==> src/rtl/boc_prn_gen_if.sv <==
// Control, configuration and replica-sample bundle between a correlator
// front end (master) and the boc_prn_gen local code generator (slave).
interface boc_prn_gen_if #(
  parameter int NCO_WIDTH     = 32,
  parameter int PRN_PHS_WIDTH = 11
);
  logic                     rx_start;
  logic                     rx_stop;
  logic [NCO_WIDTH-1:0]     rx_code_fcw;
  logic [PRN_PHS_WIDTH-1:0] rx_prn_phs;
  logic [3:0]               rx_g2_tap_a;
  logic [3:0]               rx_g2_tap_b;
  logic                     tx_loc_boc;
  logic                     tx_prn_sop;
  logic                     tx_prn_eop;
  logic                     tx_busy;
  logic                     tx_err;
  logic [PRN_PHS_WIDTH-1:0] tx_chip_idx;

  modport master (
    output rx_start, rx_stop, rx_code_fcw, rx_prn_phs, rx_g2_tap_a, rx_g2_tap_b,
    input  tx_loc_boc, tx_prn_sop, tx_prn_eop, tx_busy, tx_err, tx_chip_idx
  );

  modport slave (
    input  rx_start, rx_stop, rx_code_fcw, rx_prn_phs, rx_g2_tap_a, rx_g2_tap_b,
    output tx_loc_boc, tx_prn_sop, tx_prn_eop, tx_busy, tx_err, tx_chip_idx
  );
endinterface

==> src/rtl/boc_prn_gen.sv <==
// BOC(1,1) Gold-code local replica generator with half-chip NCO, seek-to-phase
// start-up and back-to-back integration-window sop/eop strobes.
module boc_prn_gen #(
  parameter int CODE_LEN      = 2046,
  parameter int NCO_WIDTH     = 32,
  parameter int PRN_PHS_WIDTH = 11
) (
  input  logic         rx_clk,
  input  logic         rx_rst,
  boc_prn_gen_if.slave bus
);
  localparam logic [1:0] ST_IDLE = 2'd0;
  localparam logic [1:0] ST_SEEK = 2'd1;
  localparam logic [1:0] ST_RUN  = 2'd2;

  localparam int                       WIN_W     = $clog2(2 * CODE_LEN);
  localparam logic [WIN_W-1:0]         WIN_LAST  = WIN_W'(2 * CODE_LEN - 1);
  localparam logic [PRN_PHS_WIDTH-1:0] IDX_LAST  = PRN_PHS_WIDTH'(CODE_LEN - 1);
  localparam logic [11:1]              LFSR_INIT = 11'b01010101010;

  logic [1:0]               state_reg, state_next;
  logic [NCO_WIDTH-1:0]     fcw_reg, fcw_next;
  logic [PRN_PHS_WIDTH-1:0] phs_reg, phs_next;
  logic [3:0]               tap_a_reg, tap_a_next;
  logic [3:0]               tap_b_reg, tap_b_next;
  logic [11:1]              g1_reg, g1_next;
  logic [11:1]              g2_reg, g2_next;
  logic [PRN_PHS_WIDTH-1:0] idx_reg, idx_next;
  logic                     half_reg, half_next;
  logic [WIN_W-1:0]         win_reg, win_next;
  logic [NCO_WIDTH-1:0]     acc_reg, acc_next;
  logic                     carry_reg, carry_next;
  logic                     boc_reg, boc_next;
  logic                     sop_reg, sop_next;
  logic                     eop_reg, eop_next;
  logic                     busy_reg, busy_next;
  logic                     err_reg, err_next;
  logic [PRN_PHS_WIDTH-1:0] chip_idx_reg, chip_idx_next;

  logic                     g1_fb, g2_fb;
  logic [11:1]              g1_shift, g2_shift;
  logic [11:1]              g1_adv, g2_adv;
  logic [PRN_PHS_WIDTH-1:0] idx_adv;
  logic                     cfg_bad;
  logic [NCO_WIDTH:0]       acc_sum;
  logic                     run_out;

  function automatic logic chip_bit(input logic [11:1] g1, input logic [11:1] g2,
                                    input logic [3:0] ta, input logic [3:0] tb);
    logic [15:0] g2_ext;
    g2_ext = {4'b0000, g2, 1'b0};
    return g1[11] ^ g2_ext[ta] ^ g2_ext[tb];
  endfunction

  assign g1_fb = g1_reg[1] ^ g1_reg[7] ^ g1_reg[8] ^ g1_reg[9] ^ g1_reg[10] ^ g1_reg[11];
  assign g2_fb = g2_reg[1] ^ g2_reg[2] ^ g2_reg[3] ^ g2_reg[4] ^ g2_reg[5]
               ^ g2_reg[8] ^ g2_reg[9] ^ g2_reg[11];

  assign g1_shift[1] = g1_fb;
  assign g2_shift[1] = g2_fb;
  for (genvar gi = 2; gi <= 11; gi++) begin : g_shift
    assign g1_shift[gi] = g1_reg[gi-1];
    assign g2_shift[gi] = g2_reg[gi-1];
  end

  // Truncated code: the chip after the last one restarts from the seed state.
  assign g1_adv  = (idx_reg == IDX_LAST) ? LFSR_INIT : g1_shift;
  assign g2_adv  = (idx_reg == IDX_LAST) ? LFSR_INIT : g2_shift;
  assign idx_adv = (idx_reg == IDX_LAST) ? '0 : idx_reg + PRN_PHS_WIDTH'(1);

  assign cfg_bad = (32'(bus.rx_prn_phs) >= CODE_LEN)
                || (bus.rx_g2_tap_a == 4'd0) || (bus.rx_g2_tap_a > 4'd11)
                || (bus.rx_g2_tap_b == 4'd0) || (bus.rx_g2_tap_b > 4'd11)
                || (bus.rx_g2_tap_a == bus.rx_g2_tap_b);

  // acc_reg already holds the post-add value of the sample on the output and
  // carry_reg its carry, so eop can be registered one adder deep.
  always_comb begin
    state_next = state_reg;
    fcw_next   = fcw_reg;
    phs_next   = phs_reg;
    tap_a_next = tap_a_reg;
    tap_b_next = tap_b_reg;
    g1_next    = g1_reg;
    g2_next    = g2_reg;
    idx_next   = idx_reg;
    half_next  = half_reg;
    win_next   = win_reg;
    acc_next   = acc_reg;
    carry_next = carry_reg;
    sop_next   = 1'b0;
    eop_next   = 1'b0;
    acc_sum    = {1'b0, acc_reg} + {1'b0, fcw_reg};
    err_next   = bus.rx_start && !bus.rx_stop && cfg_bad;

    case (state_reg)
      ST_SEEK: begin
        if (idx_reg == phs_reg) begin
          state_next = ST_RUN;
          sop_next   = 1'b1;
          acc_next   = fcw_reg;
          carry_next = 1'b0;
        end else begin
          g1_next  = g1_adv;
          g2_next  = g2_adv;
          idx_next = idx_adv;
        end
      end
      ST_RUN: begin
        if (carry_reg) begin
          half_next = ~half_reg;
          win_next  = (win_reg == WIN_LAST) ? '0 : win_reg + WIN_W'(1);
          sop_next  = (win_reg == WIN_LAST);
          if (half_reg) begin
            g1_next  = g1_adv;
            g2_next  = g2_adv;
            idx_next = idx_adv;
          end
        end
        {carry_next, acc_next} = acc_sum;
        eop_next = (win_next == WIN_LAST) && acc_sum[NCO_WIDTH];
      end
      default: ;
    endcase

    if (bus.rx_stop) begin
      state_next = ST_IDLE;
      sop_next   = 1'b0;
      eop_next   = 1'b0;
    end else if (bus.rx_start) begin
      state_next = ST_IDLE;
      sop_next   = 1'b0;
      eop_next   = 1'b0;
      if (!cfg_bad) begin
        state_next = ST_SEEK;
        fcw_next   = bus.rx_code_fcw;
        phs_next   = bus.rx_prn_phs;
        tap_a_next = bus.rx_g2_tap_a;
        tap_b_next = bus.rx_g2_tap_b;
        g1_next    = LFSR_INIT;
        g2_next    = LFSR_INIT;
        idx_next   = '0;
        half_next  = 1'b0;
        win_next   = '0;
        acc_next   = '0;
        carry_next = 1'b0;
      end
    end

    run_out       = (state_next == ST_RUN);
    boc_next      = run_out && (chip_bit(g1_next, g2_next, tap_a_next, tap_b_next) ^ half_next);
    chip_idx_next = run_out ? idx_next : '0;
    busy_next     = (state_next != ST_IDLE);
  end

  always_ff @(posedge rx_clk or posedge rx_rst) begin
    if (rx_rst) begin
      state_reg    <= ST_IDLE;
      fcw_reg      <= '0;
      phs_reg      <= '0;
      tap_a_reg    <= '0;
      tap_b_reg    <= '0;
      g1_reg       <= LFSR_INIT;
      g2_reg       <= LFSR_INIT;
      idx_reg      <= '0;
      half_reg     <= 1'b0;
      win_reg      <= '0;
      acc_reg      <= '0;
      carry_reg    <= 1'b0;
      boc_reg      <= 1'b0;
      sop_reg      <= 1'b0;
      eop_reg      <= 1'b0;
      busy_reg     <= 1'b0;
      err_reg      <= 1'b0;
      chip_idx_reg <= '0;
    end else begin
      state_reg    <= state_next;
      fcw_reg      <= fcw_next;
      phs_reg      <= phs_next;
      tap_a_reg    <= tap_a_next;
      tap_b_reg    <= tap_b_next;
      g1_reg       <= g1_next;
      g2_reg       <= g2_next;
      idx_reg      <= idx_next;
      half_reg     <= half_next;
      win_reg      <= win_next;
      acc_reg      <= acc_next;
      carry_reg    <= carry_next;
      boc_reg      <= boc_next;
      sop_reg      <= sop_next;
      eop_reg      <= eop_next;
      busy_reg     <= busy_next;
      err_reg      <= err_next;
      chip_idx_reg <= chip_idx_next;
    end
  end

  assign bus.tx_loc_boc  = boc_reg;
  assign bus.tx_prn_sop  = sop_reg;
  assign bus.tx_prn_eop  = eop_reg;
  assign bus.tx_busy     = busy_reg;
  assign bus.tx_err      = err_reg;
  assign bus.tx_chip_idx = chip_idx_reg;
endmodule

==> src/flat_wrapper.sv <==
// flat-port wrapper written by rule: the top's interface ports become plain ports
module boc_prn_gen_flat 
#(
  parameter int CODE_LEN      = 2046,
  parameter int NCO_WIDTH     = 32,
  parameter int PRN_PHS_WIDTH = 11
)
  (rx_clk, rx_rst, bus_rx_start, bus_rx_stop, bus_rx_code_fcw, bus_rx_prn_phs, bus_rx_g2_tap_a, bus_rx_g2_tap_b, bus_tx_loc_boc, bus_tx_prn_sop, bus_tx_prn_eop, bus_tx_busy, bus_tx_err, bus_tx_chip_idx);
  boc_prn_gen_if #(.NCO_WIDTH(NCO_WIDTH), .PRN_PHS_WIDTH(PRN_PHS_WIDTH)) bus_i ();
  input  logic rx_clk;
  input  logic rx_rst;
  input wire logic [$bits(bus_i.rx_start)-1:0] bus_rx_start;
  input wire logic [$bits(bus_i.rx_stop)-1:0] bus_rx_stop;
  input wire logic [$bits(bus_i.rx_code_fcw)-1:0] bus_rx_code_fcw;
  input wire logic [$bits(bus_i.rx_prn_phs)-1:0] bus_rx_prn_phs;
  input wire logic [$bits(bus_i.rx_g2_tap_a)-1:0] bus_rx_g2_tap_a;
  input wire logic [$bits(bus_i.rx_g2_tap_b)-1:0] bus_rx_g2_tap_b;
  output wire logic [$bits(bus_i.tx_loc_boc)-1:0] bus_tx_loc_boc;
  output wire logic [$bits(bus_i.tx_prn_sop)-1:0] bus_tx_prn_sop;
  output wire logic [$bits(bus_i.tx_prn_eop)-1:0] bus_tx_prn_eop;
  output wire logic [$bits(bus_i.tx_busy)-1:0] bus_tx_busy;
  output wire logic [$bits(bus_i.tx_err)-1:0] bus_tx_err;
  output wire logic [$bits(bus_i.tx_chip_idx)-1:0] bus_tx_chip_idx;
  assign bus_i.rx_start = bus_rx_start;
  assign bus_i.rx_stop = bus_rx_stop;
  assign bus_i.rx_code_fcw = bus_rx_code_fcw;
  assign bus_i.rx_prn_phs = bus_rx_prn_phs;
  assign bus_i.rx_g2_tap_a = bus_rx_g2_tap_a;
  assign bus_i.rx_g2_tap_b = bus_rx_g2_tap_b;
  assign bus_tx_loc_boc = bus_i.tx_loc_boc;
  assign bus_tx_prn_sop = bus_i.tx_prn_sop;
  assign bus_tx_prn_eop = bus_i.tx_prn_eop;
  assign bus_tx_busy = bus_i.tx_busy;
  assign bus_tx_err = bus_i.tx_err;
  assign bus_tx_chip_idx = bus_i.tx_chip_idx;
  boc_prn_gen #(.CODE_LEN(CODE_LEN), .NCO_WIDTH(NCO_WIDTH), .PRN_PHS_WIDTH(PRN_PHS_WIDTH)) u_core (.rx_clk(rx_clk), .rx_rst(rx_rst), .bus(bus_i));
endmodule
==> config.mk <==
export PLATFORM = ihp-sg13g2
export DESIGN_NAME = boc_prn_gen_flat
export DESIGN_NICKNAME = d
export VERILOG_FILES = /design/src/rtl/boc_prn_gen_if.sv /design/src/rtl/boc_prn_gen.sv /design/src/flat_wrapper.sv
export SDC_FILE = /design/constraint.sdc
export NUM_CORES = 1
export LEC_CHECK = 0
export CAP_MARGIN = 20
export CORE_ASPECT_RATIO = 2
export CORE_MARGIN = 20
export CORE_UTILIZATION = 53
export DETAILED_ROUTE_END_ITERATION = 7
export DONT_BUFFER_PORTS = 1
export PLACE_DENSITY = 0.71
export SETUP_SLACK_MARGIN = 0.15
export SLEW_MARGIN = 10
export SYNTH_ARGS = -nofsm -noshare
export SYNTH_HDL_FRONTEND = slang
export SYNTH_SLANG_ARGS = --single-unit
export TNS_END_PERCENT = 50
==> constraint.sdc <==
create_clock -name rx_clk -period 6.3 [get_ports rx_clk]
set_input_delay 0.315 -clock rx_clk [delete_from_list [all_inputs] [get_ports rx_clk]]
set_output_delay 0.315 -clock rx_clk [all_outputs]
set_load 0.05 [all_outputs]
# After elaboration in Yosys (flattened, before gate mapping)
# Index checks and enable logic that the tools add are counted.
[word_totals]
reg_bits = 148
input_bits = 55
output_inout_bits = 16
word_cells = 136
[op_classes]
add_sub_neg = 3
order_cmp = 5
n_eq_ne = 8
muxes = 70
bitwise_logic = 18
reduce_logical = 14
[ops]
columns = ["cell", "count"]
rows = [
  ["two-way mux 11 bit", 22],
  ["two-way mux 32 bit", 4],
  ["two-way mux 12 bit", 7],
  ["case mux 11 bit (2 select lines)", 3],
  ["case mux 32 bit (2 select lines)", 1],
  ["adder 32 x 32 -> 33 bit", 1],
  ["equality test 12 bit (second input constant)", 2],
  ["two-way mux 4 bit", 6],
  ["two-way mux 1 bit", 19],
  ["bitwise XOR 1 bit", 15],
  ["adder 12 x 1 -> 12 bit (second input constant)", 1],
  ["adder 11 x 1 -> 11 bit (second input constant)", 1],
  ["equality test 11 bit", 1],
  ["equality test 11 bit (second input constant)", 1],
  ["greater-or-equal comparator 11 bit (second input constant)", 1],
  ["less-than comparator 4 x 5 -> 1 bit (second input constant)", 2],
  ["binary-select mux 1 bit (select 4 bit)", 2],
  ["greater-than comparator 4 bit (second input constant)", 2],
  ["zero test 4 bit", 2],
  ["two-way mux 2 bit", 4],
  ["logical OR 1 bit", 5],
  ["equality test 2 bit (second input constant)", 2],
  ["equality test 4 bit", 1],
  ["logical AND 1 bit", 4],
  ["other kinds (6)", 9],
]

# Logic depth before layout (Yosys ltp)
# Gate-level depths: netlist of run 1.
[logic_depth]
depth_word = 20
depth_mapped = 17
ltp_nobuf = 14

# Worst setup path after synthesis of run 1
# OpenSTA, ideal clock, no wires.
[synth_timing]
kind = "reg2reg"
startpoint = "register u_core.fcw_reg[0]"
endpoint = "register u_core.acc_reg[30]"
setup_time_ps = 119
arrival_time_ps = 2156
required_time_ps = 6181
path_slack_ps = 4025
path_stages_with_launch = 18
path_buffers = 3
synth_period_minus_slack_ps = 2275
path_cell_list = "dfrbpq_1 buf_8 a21o_2 a221oi_1 nand2b_1 a21oi_2 o21ai_1 a21oi_2 a221oi_1 buf_4 o21ai_1 a21oi_1 or3_1 buf_8 a21o_2 nand3_1 or4_1 nand3_1"
[synth_via]
elab_chain_cells = 5
[synth_lines]
columns = ["item", "line", "text"]
rows = [
  ["from (decl)", "boc_prn_gen.sv:22", "logic [NCO_WIDTH-1:0] fcw_reg, fcw_next;"],
  ["from (signal assigned)", "boc_prn_gen.sv:178", "fcw_reg <= fcw_next;"],
  ["adder 32 x 32 -> 33 bit (*)", "boc_prn_gen.sv:93", "acc_sum = {1'b0, acc_reg} + {1'b0, fcw_reg};"],
  ["case mux 32 bit (2 select lines) (*)", "boc_prn_gen.sv:96", "case (state_reg)"],
  ["two-way mux 32 bit", "boc_prn_gen.sv:134", "if (!cfg_bad) begin"],
  ["two-way mux 32 bit", "boc_prn_gen.sv:130", "end else if (bus.rx_start) begin"],
  ["two-way mux 32 bit (*)", "boc_prn_gen.sv:126", "if (bus.rx_stop) begin"],
  ["named net u_core.acc_next[30]", "boc_prn_gen.sv:31", "logic [NCO_WIDTH-1:0] acc_reg, acc_next;"],
  ["to (signal assigned)", "boc_prn_gen.sv:187", "acc_reg <= acc_next;"],
  ["to (decl)", "boc_prn_gen.sv:31", ""],
]
# Mark *: on every way through the listed nets, which the timed path passes. The rest lies on a longest branch.
# A chain may end at the register's enable or synchronous reset.

# Worst setup path in the final report of run 1
[layout_timing]
startpoint = "register u_core.fcw_reg[0]"
endpoint = "register u_core.eop_reg, in the netlist u_core.bus.tx_prn_eop"
[layout_via]
elab_chain_cells = 5
[layout_lines]
columns = ["item", "line", "text"]
rows = [
  ["adder 32 x 32 -> 33 bit", "boc_prn_gen.sv:93", ""],
  ["logical AND 1 bit", "boc_prn_gen.sv:121", "eop_next = (win_next == WIN_LAST) && acc_sum[NCO_WIDTH];"],
  ["two-way mux 1 bit", "boc_prn_gen.sv:96", ""],
  ["two-way mux 1 bit", "boc_prn_gen.sv:130", ""],
  ["two-way mux 1 bit", "boc_prn_gen.sv:126", ""],
  ["named net u_core.eop_next", "boc_prn_gen.sv:35", "logic eop_reg, eop_next;"],
  ["to (signal assigned)", "boc_prn_gen.sv:191", "eop_reg <= eop_next;"],
  ["to (decl)", "boc_prn_gen.sv:35", ""],
]
# The timed path passes the listed nets, and every way through them passes these cells.

==> results of run 1 <==
## where the power goes
part / switching [mW] / internal (mW)
Combinational: 0.195 / 0.182
Clock: 0.334 / 0.758
Sequential: 0.0928 / 1.44
Total: 0.622 / 2.38
## routing by layer
layer	routed length, µm	vias up	track usage [%]
Metal5	13	-	0
Metal4	1590	3	0.251
Metal3	11000	266	11.1
Metal2	18200	3476	26.2
Metal1	-	3885	-
## cell type report
class,count,area [µm²]
clock buffers,49,1500
clock inverters,12,65.3
fillers,1598,12200
inverters,48,263
multi-input cells,770,7880
flip-flops and latches,148,7250
repair buffers,83,611
## stage by stage
stage / setup WS [ns] / util [%] / std cells / hold WS [ns]
3_5_place_dp: 3.56 / 53.8 / 1048 / 0.300
4_1_cts: 3.52 / 59.1 / 1109 / 0.0126
2_1_floorplan: 3.25 / - / 1056 / 0.275
6_report: 3.48 / 59.1 / 1110 / 0.0398
5_1_grt: 3.21 / 59.1 / 1110 / 0.0158
3_3_place_gp: 3.66 / 53.8 / 1048 / 0.295
## synth_stat cells (all sizes together), types with 13 or more instances
cell type | number | area, µm²
a21o | 30 | 385
a21oi | 95 | 878
a221oi | 13 | 189
a22oi | 41 | 445
and2 | 45 | 408
buf | 90 | 726
dfrbpq | 148 | 7250
inv | 48 | 263
mux2 | 41 | 744
nand2 | 67 | 490
nand2b | 15 | 136
nand3 | 29 | 263
nand4 | 15 | 163
nor2 | 79 | 573
nor2b | 22 | 200
nor3 | 51 | 477
nor4 | 15 | 174
o21ai | 109 | 989
or2 | 18 | 163
xnor2 | 32 | 464
xor2 | 28 | 406
## worst min path at each step
stage | from | depth (start not counted) | slack (ns) | to
finish | bus_rx_code_fcw[24] | 2 | 0.04 | u_core.fcw_reg[24]$_DFFE_PP0P_
global route | bus_rx_code_fcw[24] | 2 | 0.02 | u_core.fcw_reg[24]$_DFFE_PP0P_
CTS | bus_rx_stop | 1 | 0.01 | u_core.state_reg[0]$_DFF_PP0_
detailed placement | u_core.g1_reg[3]$_DFF_PP0_ | 2 | 0.30 | u_core.g1_reg[3]$_DFF_PP0_
global placement | u_core.g1_reg[2]$_DFF_PP1_ | 2 | 0.29 | u_core.g1_reg[2]$_DFF_PP1_
floorplan | u_core.win_reg[2]$_DFF_PP0_ | 2 | 0.28 | u_core.win_reg[2]$_DFF_PP0_
## critical path, delay by kind of cell, from the launching register on
kind	cells	cell delay, ns
DFF	1	0.22
AOI/OAI and AO/OA	9	1.75
and+or+nand+nor	5	0.70
## cells by family (layout without fill, tap and decap cells)
kind of cell / Yosys count / in the layout
AND/OR/NAND/NOR: 381 / 381
AO/OA/AOI/OAI: 288 / 288
flip-flops: 148 / 148
buffers and inverters: 138 / 192
XOR/XNOR: 60 / 60
multiplexers: 41 / 41
==> qor.yml, run 1 <==
final_layout:
  fin_area_um2: 17600
  final_cell_mix: "148 x dfrbpq_1, 109 x o21ai_1, 92 x a21oi_1, 82 x buf_1, 79 x nor2_1"
  final_common_cell: "dfrbpq_1"
  drive_above_1_share_pct: 5.32
  n_antenna_cell: 0
  layout.nets: 1155
  syn_to_final_growth_pct: 9.03
status:
  status: "finished with violations"
  violations: "fanout limit"
clock_tree:
  clk_pin_slew_ns: 0.02
  clock_sinks: 148
  post_cts_resized: 0
  post-cts-setup-buffers: 0
  cts_tree: "built"
  cts_hold_buf: 0
  cts_made_buffers: 49
  clk_latency_ns: 0.37
  cts-root-buf: "buf_8"
  clockBufferDepth: 3
  cts_max_level: 5
timing:
  fin_crit_sh_pct: 44.7
  fanout_violations: 1
  clock.fmax_ghz: 0.355
  maxSlewViolCount: 0
  period_needed_ns: 2.82
  final.setup.tns_ns: 0
  rsz0062_at_grt: "no"
  tightest_slew_ns: 0.474
  fin_skew_ns: 0.00798
  setup_viol: 0
  hold_violations: 0
  relSlewSlack_pct: 81.1
detailed_routing:
  wl_per_cell_um: 27.8
  avgViaCountPerCell: 6.87
  drt_first_iter_violations: 519
  drc: 0
  vias: 7630
  drt-pass1-iter-count: 4
  postRouteAntennaNets: 0
  wirelength_um: 30800
synth:
  synthFlopType: "dfrbpq_1"
  synth.mux.area_fraction_pct: 4.62
  synth_simple_gate_area_share_pct: 20.9
  synth_compound_area_share_pct: 17.9
  synth_warnings: 1
  ys_seq_area_share_pct: 45.0
  synth-xor-area-share_pct: 5.40
  avgSynthCellArea_um2: 15.3
  synth.cell_area_um2: 16100
  syn_nets: 1111
  synth_cells: 1056
  synth_comb_area_leader: "simple AND/OR/NAND/NOR gates"
  synth_seq_cells: 148
  yosysUniqueCellTypes: 35
global_routing:
  grt_pass1_vias: 7133
  grtUsageTotal_pct: 8.95
  grt_overflow: 0
  antenna_found_initial: 0
  grt_max_degree: 17
  grt_pass1_wl_um: 48100
worst_setup_path:
  path_class: "flop to flop"
  crit_end: "u_core.bus.tx_prn_eop$_DFF_PP0_"
  cp_slowest_cell: "a221oi_1"
  required_ns: 6.54
  critPathLaunch: "u_core.fcw_reg[0]$_DFFE_PP0P_"
  path_common_cell: "o21ai_1"
  timing.reg2reg.setup_slack_ns: 3.48
  reg2reg_to: "u_core.bus.tx_prn_eop$_DFF_PP0_"
  crit_chain: "a21o_2 -> a221oi_1 -> nand2b_1 -> a21oi_2 -> o21ai_1 -> nand4_1 -> a221oi_1 -> o21ai_1 -> a21oi_1 -> nor3_2 -> nor4_1 -> nor3_2 -> o21ai_1 -> a21oi_1"
  worstReg2RegStart: "u_core.fcw_reg[0]$_DFFE_PP0P_"
  crit_path_start_kind: "flop"
  worstSetupEndpointType: "flop"
  r2r_cells: 14
  max_stage_delay_ns: 0.43
  arrival_ns: 3.06
  cp_max_fo: 8
floorplanning:
  die_area_um2: 46800
  nWellTaps: 0
  std_cell_rows: 64
  ioPinCount: 71
  start_util_pct: 54.2
  die_w_um: 163
  core_um2: 29700
  fp.dieH_um: 287
placement:
  io_buffers: 0
  place.gp.congestion: 0.514
  post-dp-hpwl_um: 23400
  place_area_um2: 16000
power_and_ir_drop:
  powerDensity_nw_per_um2: 171
  p_leak_nw: 853
  vdd_ir_drop_max_mv: 2.88
  power_mw: 3.01
job:
  drv_cap: 0
min_path:
  min_path_type: "primary input to flop"
Power figures use the tool's default switching activity.
==> run 2: changes to the inputs <==
- PLACE_DENSITY: 0.71 -> 0.73
- clock period: 6.3 -> 2.5 ns (I/O delays scaled with it)
==> run 2 against run 1 <==
The run still ends with fanout limit unresolved. Clock skew about the same. Clock-buffer cell count unchanged. Sequential cell count unchanged. Worst setup slack got worse by 3.3 ns. Die area unchanged. Routed wire length increased by 6.2%. Largest power group unchanged.
==> qor.yml, run 2 (synthesis results as in run 1) <==
floorplanning:
  start_util_pct: 54.2
  std_cell_rows: 64
  die_area_um2: 46800
  fp.dieH_um: 287
  nWellTaps: 0
  die_w_um: 163
  ioPinCount: 71
  core_um2: 29700
worst_setup_path:
  cpLargestDelayFamily: "compound AO/OA/AOI/OAI gates"
  reg2reg_to: "u_core.acc_reg[30]$_DFF_PP0_"
  crit_chain: "a21o_2 -> a221oi_1 -> nand2b_1 -> a21oi_2 -> o21ai_1 -> nand4_1 -> a221oi_1 -> buf_2 -> a22oi_1 -> nand4_1 -> nand2b_1 -> buf_1 -> o21ai_1 -> a21oi_1 -> o21ai_1 -> nand3_1"
  path_common_cell: "o21ai_1"
  worstSetupEndpointType: "flop"
  worstReg2RegStart: "u_core.acc_reg[0]$_DFF_PP0_"
  cp_max_fo: 4
  arrival_ns: 2.59
  cp_slowest_cell: "a221oi_1"
  critPathLaunch: "u_core.acc_reg[0]$_DFF_PP0_"
  crit_buf_inv: 2
  required_ns: 2.74
  max_stage_delay_ns: 0.21
  path_class: "flop to flop"
  timing.reg2reg.setup_slack_ns: 0.15
  r2r_cells: 16
  crit_path_start_kind: "flop"
timing:
  fanout_violations: 1
  fin_skew_ns: 0.00824
  maxSlewViolCount: 0
  tightest_slew_ns: 0.378
  hold_violations: 0
  rsz0062_at_grt: "yes"
  period_needed_ns: 2.35
  fin_crit_sh_pct: 94.0
  holdWs_ns: 0.0816
  relSlewSlack_pct: 84.9
  setup_viol: 0
  clock.fmax_ghz: 0.426
detailed_routing:
  avgViaCountPerCell: 6.69
  wirelength_um: 32700
  wl_metal2_um: 19300
  postRouteAntennaNets: 0
  drc: 0
  wl_metal4_um: 2310
  wl_per_cell_um: 26.6
  drt-pass1-iter-count: 5
  dr_wl_metal3_um: 11100
  drt_first_iter_violations: 542
  vias: 8226
power_and_ir_drop:
  powerDensity_nw_per_um2: 402
  combPwrFrac_pct: 14.0
  switching_share_pct: 20.8
  internal_power_mw: 6.10
  p_clk_share_pct: 35.7
  p_leak_nw: 793
  p_switching_mw: 1.60
  vdd_ir_drop_max_mv: 6.63
  pwr-share-seq_pct: 50.3
global_routing:
  antenna_found_initial: 0
  grtUsageTotal_pct: 9.40
  grt_pass1_vias: 7522
  grt_max_degree: 17
  grt_pass1_wl_um: 50800
  grt_overflow: 0
min_path:
  min_to: "u_core.bus.tx_loc_boc$_DFF_PP0_"
  min_path_type: "primary input to flop"
  min_from: "bus_rx_start"
  hold_depth: 4
final_layout:
  drive_above_1_share_pct: 9.68
  final_cell_mix: "132 x buf_1, 126 x dfrbpq_1, 109 x o21ai_1, 87 x a21oi_1, 78 x nor2_1"
  syn_to_final_growth_pct: 19.0
  n_antenna_cell: 0
  regArea_um2: 7290
  final_common_cell: "buf_1"
  fillers: 1460
  multi_input_area_um2: 8000
  layout.nets: 1274
  finalCoreUtilization_pct: 64.5
job:
  drv_cap: 0
clock_tree:
  cts_max_level: 5
  clock_sinks: 148
  clk_latency_ns: 0.37
  cts_tree: "built"
  clk_pin_slew_ns: 0.02
  clockBufferDepth: 3
  cts-root-buf: "buf_8"
  cts_made_buffers: 49
status:
  status: "finished with violations"
  violations: "fanout limit"
placement:
  io_buffers: 0
  post-dp-hpwl_um: 24100
  place.gp.congestion: 0.511
## run 2: changes by cell type in the layout (fill, tap and decap cells not counted), moves of 3 or more
cell | before | now
a21oi_1 | 92 | 87
a21oi_2 | 3 | 8
buf_1 | 82 | 132
buf_2 | 0 | 11
buf_8 | 33 | 37
dfrbpq_1 | 148 | 126
dfrbpq_2 | 0 | 22
dlygate4sd3_1 | 1 | 54
nor2b_1 | 22 | 18
nor2b_2 | 0 | 4
nor3_1 | 49 | 46
nor3_2 | 2 | 5
nor4_1 | 14 | 9
nor4_2 | 1 | 6
## run 2: area by class of cell
type                            count  share of cell area [%]
Multi-Input combinational cell    770                    41.7
Sequential cell                   148                    38.0
Timing Repair Buffer              202                    10.7
Clock buffer                       49                    7.84
Inverter                           48                    1.39
Clock inverter                     12                   0.341
## run 2: worst min-delay path, delay by kind of cell
family / cells / cell delay (ns)
AOI/OAI and AO/OA: 1 / 0.05
and+or+nand+nor: 3 / 0.25
## run 2: per-layer routing
metal   up-vias  GRT usage, %  part of all wire [%]
Metal5        -             0                 0.073
Metal4        2         0.696                   7.1
Metal3      348          11.3                    34
Metal2     3745          27.6                    59
Metal1     4131             -                     -
## run 2: what timing repair did
action,in CTS,in global routing
pin swaps,6,49
setup endpoints to repair,8,16
setup buffers,14,32
endpoints found under the hold margin,56,0
hold buffers,54,0
resized for setup,5,49
## run 2: through the flow
step / std cells / total power, mW / instance area [µm²] / TNS (ns) / worst slack, ns
2_1_floorplan: 1056 / 4.65 / 16100 / 0 / 0.225
3_3_place_gp: 1068 / 4.82 / 16200 / 0 / 0.169
3_5_place_dp: 1068 / 4.85 / 16200 / 0 / 0.0648
4_1_cts: 1197 / 7.66 / 18800 / 0 / 0.127
5_1_grt: 1229 / 7.97 / 19200 / -0.0353 / -0.0170
6_report: 1229 / 7.71 / 19200 / 0 / 0.151
## run 2: power by group through the flow
stage	registers, mW	clock network, mW	logic, mW
floorplan	3.76	0	0.892
global placement	3.88	0	0.948
detailed placement	3.89	0	0.959
CTS	3.86	2.77	1.03
global route	3.91	2.88	1.18
finish	3.88	2.75	1.08
## run 2: how the worst max path moves through the flow
stage | to | slack [ns] | cells after the start
finish | u_core.acc_reg[30]$_DFF_PP0_ | 0.15 | 16
detailed placement | u_core.acc_reg[30]$_DFF_PP0_ | 0.06 | 14
CTS | u_core.acc_reg[30]$_DFF_PP0_ | 0.13 | 15
global route | u_core.acc_reg[31]$_DFF_PP0_ | -0.02 | 16
global placement | u_core.acc_reg[30]$_DFF_PP0_ | 0.17 | 14
floorplan | u_core.acc_reg[30]$_DFF_PP0_ | 0.23 | 17
==> run 3: changes to the inputs <==
- ABC_AREA: not set -> 1
- GPL_TIMING_DRIVEN: not set -> 0
- PLACE_DENSITY: 0.73 -> 0.74
==> run 3 against run 2 <==
The run ends with fanout limit, setup timing unresolved. Clock power up 2%. Utilization up 6.1 points. First-iteration DRC count up 39%. Area after synthesis down 4.5%. Power down 0.13%. Hold slack worse by 0.052 ns. Combinational power about the same. Synthesized cell count up 1.9%. Via count up 11%. Critical path depth up 24. Critical endpoint is now u_core.acc_reg[2]$_DFF_PP0_. Highest routed layer unchanged.
==> qor.yml, run 3 <==
status:
  status: "finished with violations"
  violations: "fanout limit, setup timing"
timing:
  tightest_slew_ns: 0.282
  final.setup.tns_ns: -4.66
  holdWs_ns: 0.0294
  hold_violations: 0
  maxSlewViolCount: 0
  fin_skew_ns: 0.0101
  fin_ws_ns: -0.758
  fanout_violations: 1
  relSlewSlack_pct: 88.8
  rsz0062_at_grt: "yes"
  period_needed_ns: 3.26
  fin_crit_sh_pct: 130
  setup_viol: 14
  clock.fmax_ghz: 0.307
min_path:
  min_to: "u_core.tap_a_reg[0]$_DFF_PP0_"
  min_path_type: "primary input to flop"
  hold_depth: 3
  min_from: "bus_rx_g2_tap_a[0]"
worst_setup_path:
  arrival_ns: 3.50
  cp_slowest_cell: "dfrbpq_2"
  path_common_cell: "buf_1"
  r2r_cells: 40
  cp_max_fo: 3
  max_stage_delay_ns: 0.21
  path_class: "flop to flop"
  reg2reg_to: "u_core.acc_reg[2]$_DFF_PP0_"
  crit_path_start_kind: "flop"
  timing.reg2reg.setup_slack_ns: -0.76
  worstSetupEndpointType: "flop"
  required_ns: 2.74
  worstReg2RegStart: "u_core.acc_reg[0]$_DFF_PP0_"
global_routing:
  antenna_found_initial: 0
  grt_overflow: 0
  grt_pass1_vias: 7991
  grtUsageTotal_pct: 10.6
  grt_pass1_wl_um: 54500
  grt_max_degree: 17
floorplanning:
  die_w_um: 160
  die_area_um2: 45100
  std_cell_rows: 63
  ioPinCount: 71
  start_util_pct: 53.8
  core_um2: 28600
  fp.dieH_um: 281
  nWellTaps: 0
detailed_routing:
  vias: 9150
  postRouteAntennaNets: 0
  dr_wl_metal3_um: 13400
  avgViaCountPerCell: 6.39
  wl_metal2_um: 20700
  wl_metal4_um: 4670
  wirelength_um: 38700
  drt_first_iter_violations: 754
  wl_per_cell_um: 27.1
  drt-pass1-iter-count: 5
  drc: 0
final_layout:
  drive_above_1_share_pct: 17.5
  final_common_cell: "buf_1"
  layout.nets: 1477
  fillers: 1274
  syn_to_final_growth_pct: 31.1
  n_antenna_cell: 0
  final_cell_mix: "216 x buf_1, 140 x inv_1, 135 x dfrbpq_1, 129 x nor2_1, 108 x nand2_1"
  fin_area_um2: 20200
placement:
  place.gp.congestion: 0.519
  post-dp-hpwl_um: 24800
  pre_cts_slack_ns: -0.495
  place_area_um2: 15800
  io_buffers: 0
synth:
  synth.cell_area_um2: 15400
  avgSynthCellArea_um2: 14.3
  yosys-top-cells-count: "148 x dfrbpq_1, 147 x nor2_1, 143 x inv_1"
  yosys-top-cells-area: "dfrbpq_1 47%, nor2_1 6.9%, a21oi_1 6.5%"
  yosysUniqueCellTypes: 32
  yosysTopAreaCellShare_pct: 47.1
  synth_warnings: 1
  synthFlopType: "dfrbpq_1"
  synth_most_common_cell: "dfrbpq_1"
  syn_nets: 1131
  synth_cells: 1076
  ys_seq_area_share_pct: 47.1
  synth_seq_cells: 148
  yosys.area.top_type: "dfrbpq_1"
job:
  drv_cap: 0
power_and_ir_drop:
  powerDensity_nw_per_um2: 382
  vdd_ir_drop_max_mv: 6.51
  p_leak_nw: 693
clock_tree:
  clk_pin_slew_ns: 0.03
  cts_tree: "built"
  clock_sinks: 148
  cts_max_level: 5
  clockBufferDepth: 3
  cts_made_buffers: 49
  clk_latency_ns: 0.37
  cts-root-buf: "buf_8"
-- run 3: cell types whose count changed after synthesis, sizes merged, moves of 14 or more --
cell,before,now
nand3,29,46
mux2,41,27
and2,45,12
a21oi,95,111
or2,18,3
xor2,28,5
nor2,79,149
o21ai,109,57
nor3,51,17
buf,90,39
a21o,30,8
inv,48,162
nand2,67,157
-- run 3: worst max-delay path, delay by kind of cell (launching register included) --
| kind | cells | cell delay (ns) |
|---|---|---|
| AND/OR/NAND/NOR | 3 | 0.14 |
| buffers and inverters | 34 | 2.46 |
| flip-flops | 1 | 0.21 |
| AO/OA/AOI/OAI | 3 | 0.29 |
-- run 3: cell type report --
class	count	area, µm²	share of cell area [%]
Clock buffer	49	1500	7.46
Multi-Input combinational cell	727	6980	34.6
Timing Repair Buffer	295	2910	14.4
Sequential cell	148	7270	36.1
Inverter	162	980	4.86
Clock inverter	12	65.3	0.324
Buffer	39	459	2.28
-- run 3: how the worst max path moves through the flow --
stage	cells past startpoint	endpoint	start
5_1_grt	40	u_core.acc_reg[2]$_DFF_PP0_	u_core.acc_reg[0]$_DFF_PP0_
4_1_cts	40	u_core.acc_reg[2]$_DFF_PP0_	u_core.fcw_reg[1]$_DFFE_PP0P_
3_3_place_gp	18	u_core.bus.tx_loc_boc$_DFF_PP0_	u_core.idx_reg[9]$_DFF_PP0_
6_report	40	u_core.acc_reg[2]$_DFF_PP0_	u_core.acc_reg[0]$_DFF_PP0_
3_5_place_dp	16	u_core.phs_reg[10]$_DFFE_PP0P_	bus_rx_g2_tap_a[3]
2_1_floorplan	36	u_core.carry_reg$_DFF_PP0_	u_core.fcw_reg[0]$_DFFE_PP0P_
-- run 3: metal layers --
| layer | global-route usage (%) | part of all wire [%] | up-vias |
|---|---|---|---|
| Metal2 | 31.2 | 53 | 4186 |
| Metal4 | 0.553 | 12 | 18 |
| Metal3 | 12.7 | 35 | 601 |
| Metal1 | - | - | 4345 |
| Metal5 | 0 | 0.085 | - |
-- run 3: power by group --
part	switching (mW)	internal [mW]
clock network	0.889	1.91
registers	0.187	3.64
logic	0.598	0.474
total	1.67	6.02
-- run 3: logic make-up (layout without fill, tap and decap cells) --
group | count (synthesis) | in the layout | share of synthesized area (%)
and+or+nand+nor | 446 | 446 | 24.2
AOI/OAI and AO/OA | 226 | 226 | 14.1
buffers and inverters | 201 | 557 | 8.70
DFF | 148 | 148 | 47.1
xor gates and xnor gates | 28 | 28 | 2.64
muxes | 27 | 27 | 3.18
-- run 3: repair_timing --
item,CTS,global route
pin swaps,8,49
endpoints found under the hold margin,48,0
resized for setup,40,125
setup buffers,105,81
setup endpoints to repair,64,93
hold buffers,48,0
-- run 3: through the flow --
stage / utilization, % / power [mW] / std cells
CTS: 66.7 / 7.60 / 1351
global route: 70.6 / 7.94 / 1432
floorplan: - / 4.52 / 1076
detailed placement: 55.4 / 4.75 / 1137
finish: 70.6 / 7.70 / 1432
global placement: 53.9 / 4.71 / 1076
